## src/rtl/cpu_pkg.sv

```systemverilog
// Shared CPU definitions: controller Branch encodings, PC/interrupt sequencer states
// and the default interrupt handler entry address.
package cpu_pkg;

    localparam logic [1:0] BR_SEQ = 2'b00;
    localparam logic [1:0] BR_BEQ = 2'b01;
    localparam logic [1:0] BR_J   = 2'b10;
    localparam logic [1:0] BR_JR  = 2'b11;

    typedef enum logic [1:0] {
        S_IDLE = 2'b00,
        S_ISR  = 2'b01,
        S_RET  = 2'b10
    } state_t;

    localparam logic [31:0] DEF_INT_VECTOR = 32'h0000_0004;

endpackage

```

## src/rtl/int_sync.sv

```systemverilog
// Multi-flop synchroniser for an asynchronous level request followed by a
// rising-edge detector; a held-high level yields a single one-cycle rise.
module int_sync #(
    parameter int STAGES = 2
) (
    input  logic clk,
    input  logic rst_n,
    input  logic async_in,
    output logic rise
);

    logic [STAGES-1:0] sync;
    logic              prev;

    always_ff @(posedge clk or negedge rst_n) begin
        if (!rst_n) begin
            sync <= '0;
            prev <= 1'b0;
        end else begin
            sync <= {sync[STAGES-2:0], async_in};
            prev <= sync[STAGES-1];
        end
    end

    assign rise = sync[STAGES-1] & ~prev;

endmodule

```

## src/rtl/int_pc_ctrl.sv

```systemverilog
// Program counter and single-level interrupt sequencer for the single-cycle CPU:
// next-PC selection, interrupt take at instruction boundaries, EPC save and eret return.
module int_pc_ctrl
    import cpu_pkg::*;
#(
    parameter logic [31:0] RESET_PC    = 32'h0000_0000,
    parameter logic [31:0] INT_VECTOR  = DEF_INT_VECTOR,
    parameter int          SYNC_STAGES = 2
) (
    input  logic        clk,
    input  logic        rst_n,
    input  logic        INT,
    input  logic        MIO_ready,
    input  logic [1:0]  Branch,
    input  logic        eret,
    input  logic [25:0] inst_field,
    input  logic [31:0] rs_data,
    output logic [31:0] PC_out,
    output logic [31:0] PC_plus4,
    output logic [31:0] EPC,
    output logic        int_code,
    output logic        int_taken
);

    state_t      state;
    logic        pending;
    logic        rise;
    logic        take;
    logic [31:0] seq_pc;

    int_sync #(.STAGES(SYNC_STAGES)) u_int_sync (
        .clk      (clk),
        .rst_n    (rst_n),
        .async_in (INT),
        .rise     (rise)
    );

    assign PC_plus4 = PC_out + 32'd4;

    always_comb begin
        seq_pc = PC_plus4;
        case (Branch)
            BR_SEQ: seq_pc = PC_plus4;
            BR_BEQ: seq_pc = PC_plus4 + {{14{inst_field[15]}}, inst_field[15:0], 2'b00};
            BR_J:   seq_pc = {PC_plus4[31:28], inst_field, 2'b00};
            BR_JR:  seq_pc = rs_data;
            default: seq_pc = PC_plus4;
        endcase
    end

    assign take = MIO_ready && (state == S_IDLE) && pending;

    always_ff @(posedge clk or negedge rst_n) begin
        if (!rst_n) begin
            state     <= S_IDLE;
            PC_out    <= RESET_PC;
            EPC       <= 32'h0;
            pending   <= 1'b0;
            int_code  <= 1'b0;
            int_taken <= 1'b0;
        end else begin
            int_taken <= 1'b0;
            // A rise on the take edge survives the clear, so it is not lost.
            pending   <= (pending & ~take) | rise;
            if (MIO_ready) begin
                case (state)
                    S_IDLE: begin
                        if (pending) begin
                            state     <= S_ISR;
                            EPC       <= seq_pc;
                            PC_out    <= INT_VECTOR;
                            int_code  <= 1'b1;
                            int_taken <= 1'b1;
                        end else begin
                            PC_out <= seq_pc;
                        end
                    end
                    S_ISR: begin
                        if (eret) begin
                            state    <= S_RET;
                            PC_out   <= EPC;
                            int_code <= 1'b0;
                        end else begin
                            PC_out <= seq_pc;
                        end
                    end
                    // One guaranteed instruction after eret before another take.
                    S_RET: begin
                        state  <= S_IDLE;
                        PC_out <= seq_pc;
                    end
                    default: state <= S_IDLE;
                endcase
            end
        end
    end

endmodule

```

## config.mk

```make
export PLATFORM = ihp-sg13g2
export DESIGN_NAME = int_pc_ctrl
export DESIGN_NICKNAME = d
export VERILOG_FILES = /design/src/rtl/cpu_pkg.sv /design/src/rtl/int_sync.sv /design/src/rtl/int_pc_ctrl.sv
export SDC_FILE = /design/constraint.sdc
export NUM_CORES = 1
export LEC_CHECK = 0
export BUFFER_PORTS_ARGS = -buffer_cell sg13g2_buf_2
export CORE_UTILIZATION = 58
export CTS_CLUSTER_SIZE = 4
export DETAILED_ROUTE_END_ITERATION = 16
export HOLD_SLACK_MARGIN = 0.08
export MAX_ROUTING_LAYER = Metal4
export PLACE_DENSITY = 0.84
export SETUP_SLACK_MARGIN = 0.1
export SYNTH_ARGS = -nofsm -noshare
export SYNTH_HDL_FRONTEND = slang
export SYNTH_SLANG_ARGS = --single-unit
export TNS_END_PERCENT = 100
```

## constraint.sdc

```tcl
create_clock -name clk -period 3.2 [get_ports clk]
set_clock_uncertainty 0.15 [all_clocks]
set_input_delay 0.64 -clock clk [delete_from_list [all_inputs] [get_ports clk]]
set_output_delay 0.64 -clock clk [all_outputs]
set_load 0.01 [all_outputs]
```

## ihp-sg13g2_excerpts/config.mk

```make
# Some lines of ihp-sg13g2/config.mk
# A value set with ?= is a default, which the design's own settings replace.
export DONT_USE_CELLS += \
sg13g2_lgcp_1 \
sg13g2_sighold \
sg13g2_slgcp_1 \
sg13g2_dfrbp_2
export IO_PLACER_V ?= Metal2
export IO_PLACER_H ?= Metal3
export MIN_ROUTING_LAYER    ?= Metal2
export MAX_ROUTING_LAYER    ?= Metal5
```

## ihp-sg13g2_excerpts/tech.lef

```lef
# Some lines of ihp-sg13g2/lef/sg13g2_tech.lef
LAYER Metal1
  TYPE ROUTING ;
  DIRECTION HORIZONTAL ;
  PITCH 0.42 ;
  WIDTH 0.16 ;
END Metal1
LAYER Metal2
  TYPE ROUTING ;
  DIRECTION VERTICAL ;
  PITCH 0.48 ;
  WIDTH 0.20 ;
END Metal2
LAYER Metal3
  TYPE ROUTING ;
  DIRECTION HORIZONTAL ;
  PITCH 0.42 ;
  WIDTH 0.20 ;
END Metal3
LAYER Metal4
  TYPE ROUTING ;
  DIRECTION VERTICAL ;
  PITCH 0.48 ;
  WIDTH 0.20 ;
END Metal4
LAYER Metal5
  TYPE ROUTING ;
  DIRECTION HORIZONTAL ;
  PITCH 0.42 ;
  WIDTH 0.20 ;
END Metal5
# Some lines of ihp-sg13g2/lef/sg13g2_stdcell.lef
SITE CoreSite
  CLASS CORE ;
  SIZE 0.48 BY 3.78 ;
END CoreSite
```

## ihp-sg13g2_excerpts/setRC.tcl

```tcl
# Some lines of ihp-sg13g2/setRC.tcl
# Resistance in kohm and capacitance in pF, per um of wire. Final timing uses extracted values instead.
set_layer_rc -layer Metal2 -resistance 2.53519E-03 -capacitance 1.69121E-04
set_layer_rc -layer Metal3 -resistance 1.54329E-03 -capacitance 1.82832E-04
set_layer_rc -layer Metal4 -resistance 6.31424E-04 -capacitance 1.66454E-04
set_layer_rc -layer Metal5 -resistance 6.84051E-04 -capacitance 8.57431E-05
set_wire_rc -signal -resistance 2.07259E-03 -capacitance 1.73072E-04
set_wire_rc -clock -resistance 2.48603E-03 -capacitance 1.44812E-04
```

## ihp-sg13g2_excerpts/cells.lib

```liberty
/* Parts of the Liberty data used for synthesis and timing (excerpt, values as in the source). It
   holds, for a selection of cell families, the type with the most instances after synthesis of run
   1. It also covers part of the worst setup path after layout of run 1. Delay tables are given for
   some arcs of that path, cut to the rows and columns near its slews and loads. Further tables are
   examples, with their first few index points only. Other cells, attributes and tables are omitted.
   */
/* ihp-sg13g2/lib/sg13g2_stdcell_typ_1p20V_25C.lib */
library (sg13g2_stdcell_typ_1p20V_25C) {
  delay_model : table_lookup;
  capacitive_load_unit (1,pf);
  leakage_power_unit : "1pW";
  time_unit : "1ns";
  voltage_unit : "1V";
  input_threshold_pct_fall : 50;
  input_threshold_pct_rise : 50;
  nom_temperature : 25;
  nom_voltage : 1.2;
  output_threshold_pct_fall : 50;
  output_threshold_pct_rise : 50;
  slew_lower_threshold_pct_fall : 20;
  slew_lower_threshold_pct_rise : 20;
  slew_upper_threshold_pct_fall : 80;
  slew_upper_threshold_pct_rise : 80;
  operating_conditions (sg13g2_stdcell_typ_1p20V_25C) {
    process : 1;
    temperature : 25;
    voltage : 1.2;
  }
  power_lut_template (POWER_7x7ds1) {
    variable_1 : input_transition_time;
    variable_2 : total_output_net_capacitance;
  }
  lu_table_template (TIMING_DELAY_7x7ds1) {
    variable_1 : input_net_transition;
    variable_2 : total_output_net_capacitance;
  }
  power_lut_template (passive_POWER_7x1ds1) {
    variable_1 : input_transition_time;
  }
  cell (sg13g2_and4_1) {
    area : 14.5152;
    pin (X) {
      direction : "output";
      function : "(A*B*C*D)";
      timing () {
        related_pin : "D";
        timing_sense : positive_unate;
        timing_type : combinational;
        cell_rise (TIMING_DELAY_7x7ds1) {
          index_1 ("0.0966, 0.174, 0.3294");
          index_2 ("0.001, 0.0234");
          values ( \
            "0.167619, 0.250848", \
            "0.188147, 0.272422", \
            "0.219707, 0.306693" \
          );
        }
      }
    }
    pin (A) {
      direction : "input";
      capacitance : 0.00236977;
    }
    pin (B) {
      direction : "input";
      capacitance : 0.00249579;
    }
    pin (C) {
      direction : "input";
      capacitance : 0.00249119;
    }
    pin (D) {
      direction : "input";
      capacitance : 0.00249915;
    }
  }
  cell (sg13g2_buf_1) {
    area : 7.2576;
    pin (X) {
      direction : "output";
      function : "A";
      timing () {
        related_pin : "A";
        timing_sense : positive_unate;
        timing_type : combinational;
        cell_rise (TIMING_DELAY_7x7ds1) {
          index_1 ("0.0186, 0.0966");
          index_2 ("0.039, 0.0648, 0.108");
          values ( \
            "0.158891, 0.230819, 0.350969", \
            "0.192875, 0.26469, 0.385024" \
          );
        }
      }
    }
    pin (A) {
      direction : "input";
      capacitance : 0.00226339;
    }
  }
  cell (sg13g2_dfrbpq_1) {
    area : 48.9888;
    cell_leakage_power : 510.516;
    pin (Q) {
      direction : "output";
      function : "IQ";
    }
    pin (CLK) {
      direction : "input";
      capacitance : 0.00276968;
      internal_power () {
        rise_power (passive_POWER_7x1ds1) {
          index_1 ("0.0186, 0.0966");
          values ( \
            "0.0110468, 0.0106605" \
          );
        }
      }
    }
    pin (D) {
      direction : "input";
      capacitance : 0.00141962;
    }
    pin (RESET_B) {
      direction : "input";
      capacitance : 0.00508666;
    }
    ff (IQ,IQN) {
      clear : "RESET_B'";
      clocked_on : "CLK";
      next_state : "D";
    }
  }
  cell (sg13g2_nand2_1) {
    area : 7.2576;
    cell_leakage_power : 81.2456;
    pin (Y) {
      direction : "output";
      function : "!(A*B)";
    }
    pin (A) {
      direction : "input";
      capacitance : 0.00288593;
    }
    pin (B) {
      direction : "input";
      capacitance : 0.00297812;
    }
  }
  cell (sg13g2_nand2_2) {
    area : 10.8864;
    pin (Y) {
      direction : "output";
      function : "!(A*B)";
      timing () {
        related_pin : "B";
        timing_sense : negative_unate;
        timing_type : combinational;
        cell_fall (TIMING_DELAY_7x7ds1) {
          index_1 ("0.0966, 0.174, 0.3294, 0.6408");
          index_2 ("0.001, 0.0468, 0.078");
          values ( \
            "0.0573555, 0.170153, 0.237361", \
            "0.0707263, 0.201703, 0.271956", \
            "0.0874377, 0.253501, 0.332187", \
            "0.109149, 0.33448, 0.431088" \
          );
        }
      }
    }
    pin (A) {
      direction : "input";
      capacitance : 0.00559162;
    }
    pin (B) {
      direction : "input";
      capacitance : 0.00571313;
    }
  }
  cell (sg13g2_nor4_2) {
    area : 21.7728;
    pin (Y) {
      direction : "output";
      function : "!(A+B+C+D)";
      timing () {
        related_pin : "C";
        timing_sense : negative_unate;
        timing_type : combinational;
        cell_rise (TIMING_DELAY_7x7ds1) {
          index_1 ("0.0186, 0.0966, 0.174");
          index_2 ("0.001, 0.0468");
          values ( \
            "0.0914896, 0.366506", \
            "0.115165, 0.392629", \
            "0.13108, 0.416917" \
          );
        }
      }
    }
    pin (A) {
      direction : "input";
      capacitance : 0.00575888;
    }
    pin (B) {
      direction : "input";
      capacitance : 0.00571716;
    }
    pin (C) {
      direction : "input";
      capacitance : 0.00567206;
    }
    pin (D) {
      direction : "input";
      capacitance : 0.00553397;
    }
  }
  cell (sg13g2_o21ai_1) {
    area : 9.072;
    cell_leakage_power : 126.64;
    pin (Y) {
      direction : "output";
      function : "!((A1+A2)*B1)";
      internal_power () {
        related_pin : "B1";
        rise_power (POWER_7x7ds1) {
          index_1 ("0.0186, 0.0966, 0.174");
          index_2 ("0.001, 0.0234");
          values ( \
            "0.00172614, 0.00224959", \
            "0.00156982, 0.00200902", \
            "0.00172095, 0.00186158" \
          );
        }
      }
    }
    pin (A1) {
      direction : "input";
      capacitance : 0.00337155;
    }
    pin (A2) {
      direction : "input";
      capacitance : 0.0033406;
    }
    pin (B1) {
      direction : "input";
      capacitance : 0.00320963;
    }
  }
}
```

* After elaboration in Yosys (flattened, before gate mapping)
Cells that the tools add are included.
Storage, ports and cells: register bits 72, bits of input ports 65, output and inout bits 98, word-level logic and storage cells 45
Operators by class: add/sub/neg operators 2, equality and inequality tests 7, muxes and demuxes 13, bitwise logic cells 5, reductions and logical operators 10
Operator list (count):
- 32-bit one-hot mux with 4 select lines | 1
- 32-bit one-hot mux with 3 select lines | 1
- 32-bit 2-to-1 mux | 2
- 32-bit by 3-bit adder with 32-bit output, second input constant | 1
- 32-bit adder | 1
- 2-bit == test, second input constant | 3
- 3-bit AND reduction | 2
- 1-bit 2-to-1 mux | 5
- 2-bit by 1-bit == test with 1-bit output, second input constant | 2
- 2-bit logical NOT | 2
- 2-bit 2-to-1 mux | 2
- 2-bit inequality test, second input constant | 2
- 2-bit one-hot mux with 2 select lines | 1
- 4-bit AND reduction | 1
- 3-bit nonzero test | 1
- 1-bit AND | 2
- 1-bit logical AND | 2
- 1-bit NOT | 2
- 1-bit one-hot mux with 2 select lines | 1
- 2-bit AND reduction | 1
- 2-bit nonzero test | 1
- 1-bit OR | 1

* Longest topological paths before layout
Gate-level depths: netlist of run 1.
depth after elaboration 6, depth in mapped cells 17, depth with buffers taken out 13

* Modules after synthesis
From an unflattened synthesis of run 1, not the netlist that was laid out.
Second synthesis, totals: cells, all modules 946, area, all modules 12184.1 um2
By module, submodules not included:
- int_pc_ctrl | instances 1, cells an instance 942, area an instance 12024.4 um2, sequential area each 3380.2 um2
- int_sync | instances 1, cells an instance 4, area an instance 159.7 um2, sequential area each 147.0 um2

* Least setup slack after synthesis of run 1
No wires, ideal clock.
path kind input port to flip-flop, start input port inst_field[1], end register PC_out[14], library setup time 119 ps, arrival 2432 ps, required time 2931 ps, setup slack 499 ps, stages 14, path buffers 2, cell sequence buf_1 -> o21ai_1 -> and2_1 -> a221oi_1 -> o21ai_1 -> or2_1 -> buf_1 -> a221oi_1 -> or3_1 -> a21oi_1 -> a21oi_1 -> xnor2_1 -> mux4_1 -> a21o_1
On the way: word-level cells in the longest chain between the ends 4, elaborated cells between the ends (all ways) 5, those cells by class add/sub (1); mux (4)
RTL lines:
- start: declaration | RTL line int_pc_ctrl.sv:16 | input logic [25:0] inst_field,
- 32-bit adder (*) | RTL line int_pc_ctrl.sv:44 | BR_BEQ: seq_pc = PC_plus4 + {{14{inst_field[15]}}, inst_field[15:0], 2'b00};
- 32-bit one-hot mux with 4 select lines (*) | RTL line int_pc_ctrl.sv:42 | case (Branch)
- 32-bit 2-to-1 mux (on tied branches) | RTL line int_pc_ctrl.sv:79, int_pc_ctrl.sv:68
- 32-bit one-hot mux with 3 select lines (*) | RTL line int_pc_ctrl.sv:66 | case (state)
- end signal: assignment | RTL line int_pc_ctrl.sv:75 | PC_out <= seq_pc;
- end signal: assignment | RTL line int_pc_ctrl.sv:84 | PC_out <= seq_pc;
- end signal: assignment | RTL line int_pc_ctrl.sv:90 | PC_out <= seq_pc;
- end: declaration | RTL line int_pc_ctrl.sv:18 | output logic [31:0] PC_out,
Every way passes the cells marked *; elsewhere a longest branch is shown, timed or not. A chain may end at the register's enable or synchronous reset.

* Worst setup path in the final report of run 1
start register PC_out[3], end output port PC_plus4[31]
On the way: word-level cells in the longest chain between the ends 1
RTL lines:
- 32-bit by 3-bit adder with 32-bit output | RTL line int_pc_ctrl.sv:38 | assign PC_plus4 = PC_out + 32'd4;
- end: declaration | RTL line int_pc_ctrl.sv:19 | output logic [31:0] PC_plus4,
No other way between the ends.

* Cells and area after synthesis of run 1, for the excerpt's cell types
Instances and area:
- o21ai_1 | count 108, area 979.8 um2
- nand2_1 | count 99, area 718.5 um2
- dfrbpq_1 | count 72, area 3527.2 um2
- buf_1 | count 58, area 420.9 um2
- and4_1 | count 5, area 72.6 um2
- nor4_2 | count 4, area 87.1 um2
- nand2_2 | count 4, area 43.5 um2
- other types (36) | count 568, area 6624.6 um2
- all cells | count 918, area 12474.3 um2

* Slew, load and delay along the final worst setup path of run 1
With extracted wires. A load is pins plus wire; the timer also models wire resistance, so a delay can differ from the table's value at that load.
Launch: path kind flip-flop to output port, launch clock arrival 0.2895 ns
Arc by arc:
- dfrbpq_1 | timing arc CLK->Q, edge in and out rise->rise, input wire delay 0.0000 ns, slew at the input 0.0270 ns, load capacitance 0.0371 pF, arc delay 0.2635 ns
- and4_1 | timing arc D->X, edge in and out rise->rise, input wire delay 0.0006 ns, slew at the input 0.1557 ns, load capacitance 0.0127 pF, arc delay 0.2271 ns
- buf_1 | timing arc A->X, edge in and out rise->rise, input wire delay 0.0002 ns, slew at the input 0.0755 ns, load capacitance 0.0478 pF, arc delay 0.2079 ns
- nand2_2 | timing arc A->Y, edge in and out rise->fall, input wire delay 0.0002 ns, slew at the input 0.1994 ns, load capacitance 0.0176 pF, arc delay 0.1178 ns
- nor4_2 | timing arc C->Y, edge in and out fall->rise, input wire delay 0.0004 ns, slew at the input 0.0902 ns, load capacitance 0.0335 pF, arc delay 0.3094 ns
- nand2_2 | timing arc B->Y, edge in and out rise->fall, input wire delay 0.0012 ns, slew at the input 0.3292 ns, load capacitance 0.0130 pF, arc delay 0.1307 ns
- nor2_2 | timing arc A->Y, edge in and out fall->rise, input wire delay 0.0001 ns, slew at the input 0.0836 ns, load capacitance 0.0237 pF, arc delay 0.1324 ns
- nand4_1 | timing arc D->Y, edge in and out rise->fall, input wire delay 0.0003 ns, slew at the input 0.1165 ns, load capacitance 0.0117 pF, arc delay 0.2008 ns
- xnor2_1 | timing arc B->Y, edge in and out fall->rise, input wire delay 0.0001 ns, slew at the input 0.1684 ns, load capacitance 0.0153 pF, arc delay 0.1917 ns
- buf_2 | timing arc A->X, edge in and out rise->rise, input wire delay 0.0002 ns, slew at the input 0.1673 ns, load capacitance 0.0137 pF, arc delay 0.1357 ns
End of the path: arrival 2.2099 ns, required time 2.4100 ns, setup slack 0.2001 ns

==> results of run 1 <==
[cell type report]
class	count	area (µm²)
Multi-Input combinational cell	700	7486
Fill cell	1086	6730
Sequential cell	72	3527
Timing Repair Buffer	256	2170
Clock buffer	17	749.3
Inverter	56	323.0
Clock inverter	8	43.55
[final timing paths]
check / cells past startpoint / start / to / slack (ns)
max in group asynchronous: 4 / rst_n / PC_out[19] / 1.79
worst min register to register: 2 / EPC[13] / EPC[13] / 0.14
worst min-delay path: 2 / EPC[13] / EPC[13] / 0.14
min in group asynchronous: 1 / rst_n / EPC[1] / 0.43
worst max-delay path: 9 / PC_out[3] / PC_plus4[31] / 0.20
worst max register to register: 14 / PC_out[3] / EPC[27] / 0.20
[layout by cell type (no fill, tap or decap), types with 35 or more instances in the layout]
cell type / count
buf_1: 92
xnor2_1: 41
o21ai_1: 108
buf_2: 162
dfrbpq_1: 72
nor2_1: 59
inv_1: 60
mux2_1: 37
nand2_1: 99
a21oi_1: 46
a22oi_1: 41
nand3_1: 35
[through the flow]
step | hold slack (ns) | setup slack, ns
floorplan | 0.03358 | 0.4986
global placement | 0.03578 | 0.2245
detailed placement | 0.03449 | 0.1568
CTS | 0.1480 | 0.1981
global route | 0.1711 | 0.05247
finish | 0.1443 | 0.2001
[cell usage after synthesis, drive strengths merged]
cell type | instances | area [µm²]
nand3 | 35 | 317.5
nor2 | 63 | 471.7
or3 | 7 | 92.53
and4 | 6 | 88.91
and2 | 24 | 221.4
o21ai | 108 | 979.8
buf | 90 | 1150
nand4 | 14 | 152.4
or4 | 5 | 72.58
and3 | 7 | 88.91
mux4 | 5 | 190.5
inv | 56 | 323.0
nor4 | 21 | 272.2
nand2 | 103 | 762.0
nand3b | 6 | 76.20
or2 | 13 | 123.4
dfrbpq | 72 | 3527
nor3 | 26 | 264.9
mux2 | 40 | 731.2
xnor2 | 41 | 595.1
xor2 | 13 | 188.7
a22oi | 41 | 444.8
a221oi | 22 | 319.3
a21o | 25 | 317.5
nor2b | 6 | 54.43
a21oi | 50 | 475.4
nand2b | 19 | 172.4
[layer usage]
metal | GRT usage [%] | vias to the layer above | part of all wire, %
Metal1 | - | 3645 | -
Metal2 | 32.00 | 3385 | 50
Metal3 | 18.96 | 394 | 43
Metal4 | 0.8967 | 0 | 7.4
Metal5 | - | - | 0
[worst reg2reg max path, stage by stage, from the launching register on]
cell      delay [ns]
dfrbpq_1        0.26
and4_1          0.23
buf_1           0.21
nand2_1         0.13
xnor2_1         0.22
nor4_2          0.30
o21ai_1         0.09
nand3b_1        0.08
buf_1           0.11
a21oi_1         0.12
or4_1           0.27
a221oi_1        0.23
or4_1           0.15
nand4_1         0.19
o21ai_1         0.13
[kinds of logic (layout without fill, tap and decap cells)]
logic type                Yosys count  count (layout)  share of synthesized area [%]
DFF                                72              72                          28.28
and+or+nand+nor                   355             355                          25.90
xor gates and xnor gates           54              54                          6.284
AOI/OAI and AO/OA                 246             246                          20.34
buffers and inverters             146             337                          11.81
muxes                              45              45                          7.389
[registers in the layout, indices dropped and copies added, names as in the netlist]
register,flops
PC_out,32
int_code,1
EPC,32
state,2
u_int_sync.prev,1
int_taken,1
u_int_sync.sync,2
pending,1
[power by group through the flow]
stage	clock, mW	sequential [mW]	combinational (mW)
3_5_place_dp	0	2.02	2.39
4_1_cts	1.09	2.01	2.41
5_1_grt	1.13	2.06	2.67
2_1_floorplan	0	1.98	1.75
6_report	1.08	2.02	2.43
3_3_place_gp	0	2.01	2.34
[repair_timing]
item                       CTS  global route
setup buffers                1             3
hold endpoints to repair     2             0
setup endpoints to repair    1             7
pin swaps                    1             3
hold buffers                 2             0
resized for setup            0             1
==> flow_metrics.tcl, run 1 <==
set metrics [dict create \
    status "finished with violations" \
    violations "max-fanout violations" \
    yosys_warnings 1 \
    worstSetupStartpointType "flip-flop" \
    fin_area_um2 14300 \
    pwr-share-comb_pct 44.0 \
    ir_drop_mv 11.25 \
    wl_per_cell_um 28.30 \
    hpwlAfterDp_mm 24.98 \
    rsz0062_at_grt "yes" \
    final.setup.tns_ns 0 \
    drt_iter0_drc 642 \
    grt_first_pass_wirelength_mm 48.69 \
    crit_buf_inv 2 \
    switching_power_mw 2.006 \
    grt_max_degree 17 \
    first_global_vias 7206 \
    grt_antenna_before_repair 0 \
    seq_power_share_pct 36.5 \
    metal2_length_mm 15.62 \
    htree_levels 4 \
    synth.distinct_cells 43 \
    crit_path_cell_trace "and4_1 > buf_1 > nand2_2 > nor4_2 > nand2_2 > nor2_2 > nand4_1 > xnor2_1 > buf_2" \
    wl_metal4_mm 2.309 \
    metal3_length_mm 13.45 \
    area_growth_syn_to_layout_pct 14.62 \
    drc 0 \
    viasPerCell 6.694 \
    nets 1168 \
    routed_wl_mm 31.38 \
    power_frac_clock_pct 19.6 \
    cts_buffer_depth 2 \
    powerDensity_nw_per_um2 387.2 \
    vias 7424 \
    slew_viol_final 0 \
    drv_fanout 1 \
    gp_congestion 0.6598 \
    fin_crit_ns 3.000 \
    hold_class "flip-flop to flip-flop" \
    timing.fmax_ghz 0.3333 \
    root_buffer "buf_8" \
    start_util_pct 59.33 \
    ant_nets 0 \
    rows 38 \
    cp.required_ns 2.41 \
    fin_util_pct 68.00 \
    drive_above_1_share_pct 19.39 \
    arrival_ns 2.21 \
    place_area_um2 13430 \
    cp_slowest_cell "nor4_2" \
    syn-num-nets 983 \
    cts_tree "built" \
    worst_pin_slew_ns 0.3368 \
    timing.slew.headroom_pct 86.57 \
    clock-sinks 72 \
    path_clk_slew_ns 0.03 \
    seq_area_frac_synth_pct 28.28 \
    critPathCaptureType "primary output" \
    finalPower_mw 5.537 \
    clk_latency_ns 0.29 \
    synth-seq-cells 72 \
    grt_use_total_pct 17.44 \
    switching_share_pct 36.22 \
    p_leak_nw 508.5 \
    syn_area_um2 12480 \
    cpPeakStageDelay_ns 0.31 \
    io_buffers 162 \
    die_y_um 181.7 \
    cts_buffers 17 \
    dieArea_um2 33000 \
    die_w_um 181.7 \
    tap_cells 0 \
    hold_viol_final 0 \
    setup.worst_path.class "flip-flop to primary output" \
    syn_inst 918 \
    syn_area_per_cell_um2 13.59 \
    cpMostUsedCell "nand2_2" \
    antenna_cells 0 \
    core_um2 21030 \
    cp_top_family "simple AND/OR/NAND/NOR gates" \
    overflow 0 \
    ioPinCount 163 \
    drv_cap 0 \
    setup_viol 0 \
    dp.cells 1078 \
    min_period_over_period_pct 93.75 \
    cp_max_fo 8 \
    dr.pass1.iters 5 \
    stdcell_count 1109 \
    p_int_mw 3.531 \
]
No activity file was read; power rests on OpenSTA's default activity.
==> run 2, diff against run 1 <==
--- a/config.mk
+++ b/config.mk
@@ -11,7 +11,7 @@
 export DETAILED_ROUTE_END_ITERATION = 16
 export HOLD_SLACK_MARGIN = 0.08
 export MAX_ROUTING_LAYER = Metal4
-export PLACE_DENSITY = 0.84
+export PLACE_DENSITY_LB_ADDON = 0.12
 export SETUP_SLACK_MARGIN = 0.1
 export SYNTH_ARGS = -nofsm -noshare
 export SYNTH_HDL_FRONTEND = slang
==> run 2 against run 1 <==
The flow still finishes with violations (max-fanout violations). Critical endpoint unchanged. Count of clock-buffer cells in the layout did not move. Global-route usage fell by 0.15 points. Sequential power barely moved. Final area rose by 0.53%. Highest routed layer unchanged. Worst setup slack improved by 0.051 ns.
==> flow_metrics.tcl, run 2 (same netlist as run 1, synthesis figures left out) <==
set metrics [dict create \
    first_global_vias 7224 \
    die_w_um 181.7 \
    tap_cells 0 \
    viasPerCell 6.542 \
    stdcell_count 1119 \
    hold_class "flip-flop to flip-flop" \
    area_growth_syn_to_layout_pct 15.23 \
    hpwlAfterDp_mm 24.67 \
    clock-sinks 72 \
    reg2reg_from "PC_out[2]" \
    timing.slew.headroom_pct 83.79 \
    routed_wl_mm 31.08 \
    hp-start "EPC[13]" \
    cts_tree "built" \
    whs_ns 0.1449 \
    antenna_cells 0 \
    rsz0062_at_grt "no" \
    setup_viol 0 \
    crit_path_cell_trace "and4_2 > buf_2 > nand2_2 > nor4_2 > nand2_2 > nor2_2 > nand4_1 > xnor2_1 > buf_2" \
    drv_fanout 1 \
    root_buffer "buf_8" \
    start_util_pct 59.33 \
    clk_latency_ns 0.30 \
    slew_viol_final 0 \
    fill_cells 1099 \
    ant_nets 0 \
    timing.fmax_ghz 0.3391 \
    final_common_cell "buf_2" \
    wl_per_cell_um 27.77 \
    cp_max_fo 8 \
    cp.required_ns 2.41 \
    cp-startpoint "PC_out[2]" \
    cts_buffer_depth 2 \
    htree_levels 4 \
    arrival_ns 2.16 \
    path_clk_slew_ns 0.03 \
    drv_cap 0 \
    drt_iter0_drc 462 \
    status "finished with violations" \
    grt_use_total_pct 17.29 \
    ioPinCount 163 \
    ir_drop_mv 12.01 \
    worst_slack_ns 0.2513 \
    dr.pass1.iters 5 \
    place_ws_ns 0.1885 \
    fin_crit_ns 2.949 \
    nets 1178 \
    reg_top3 "EPC x32, PC_out x32" \
    drc 0 \
    cp_slowest_cell "and4_2" \
    finalPower_mw 5.535 \
    cp_top_family "simple AND/OR/NAND/NOR gates" \
    drive_above_1_share_pct 19.84 \
    worstSetupStartpointType "flip-flop" \
    final.setup.tns_ns 0 \
    crit_buf_inv 2 \
    dp.cells 1078 \
    gp_congestion 0.6661 \
    grt_antenna_before_repair 0 \
    min_period_over_period_pct 92.15 \
    setup.worst_path.class "flip-flop to primary output" \
    vias 7320 \
    place_area_um2 13440 \
    die_y_um 181.7 \
    hold_viol_final 0 \
    grt_first_pass_wirelength_mm 48.21 \
    powerDensity_nw_per_um2 385.0 \
    overflow 0 \
    dieArea_um2 33000 \
    fin_util_pct 68.36 \
    ff2ff_setup_slack_ns 0.28 \
    io_buffers 162 \
    rows 38 \
    cts_buffers 17 \
    worst_pin_slew_ns 0.4065 \
    fin_area_um2 14380 \
    cpPeakStageDelay_ns 0.27 \
    core_um2 21030 \
    grt_max_degree 17 \
    p_leak_nw 497.4 \
    critPathCaptureType "primary output" \
    layout_common_cells "buf_2, o21ai_1, nand2_1, buf_1, dfrbpq_1" \
    violations "max-fanout violations" \
]
run 2: worst paths after layout:
path	cells past startpoint	to
worst max register to register	19	PC_out[31]
worst min register to register	2	EPC[13]
worst max-delay path	9	PC_plus4[31]
max in group asynchronous	4	EPC[2]
min in group asynchronous	1	PC_out[28]
worst min-delay path	2	EPC[13]
run 2: metal layers:
metal / routed length, µm / global-route usage [%]
Metal2: 15730 / 30.63
Metal3: 14160 / 20.17
Metal4: 1193 / 0.2038
Metal5: 0 / -
run 2: worst min-delay path: cells and delay by family, from the launching register on:
| kind | cells | cell delay, ns |
|---|---|---|
| DFF | 1 | 0.18 |
| AOI/OAI and AO/OA | 1 | 0.04 |
| and+or+nand+nor | 1 | 0.04 |
run 2: report_power, final:
group / switching (mW) / internal (mW)
sequential: 0.279 / 1.74
combinational: 1.38 / 1.04
clock: 0.338 / 0.755
run 2: timing repair:
item	in CTS	in global routing
hold endpoints to repair	2	0
hold buffers	2	0
resized for setup	0	2
setup endpoints to repair	0	8
setup buffers	0	14
run 2: final cells by class:
class / count / area [µm²] / share of cell area [%]
repair buffers: 266 / 2255 / 15.69
inverters: 56 / 323.0 / 2.247
clock inverters: 8 / 43.55 / 0.3029
clock buffers: 17 / 749.3 / 5.213
flip-flops and latches: 72 / 3527 / 24.54
multi-input cells: 700 / 7477 / 52.01
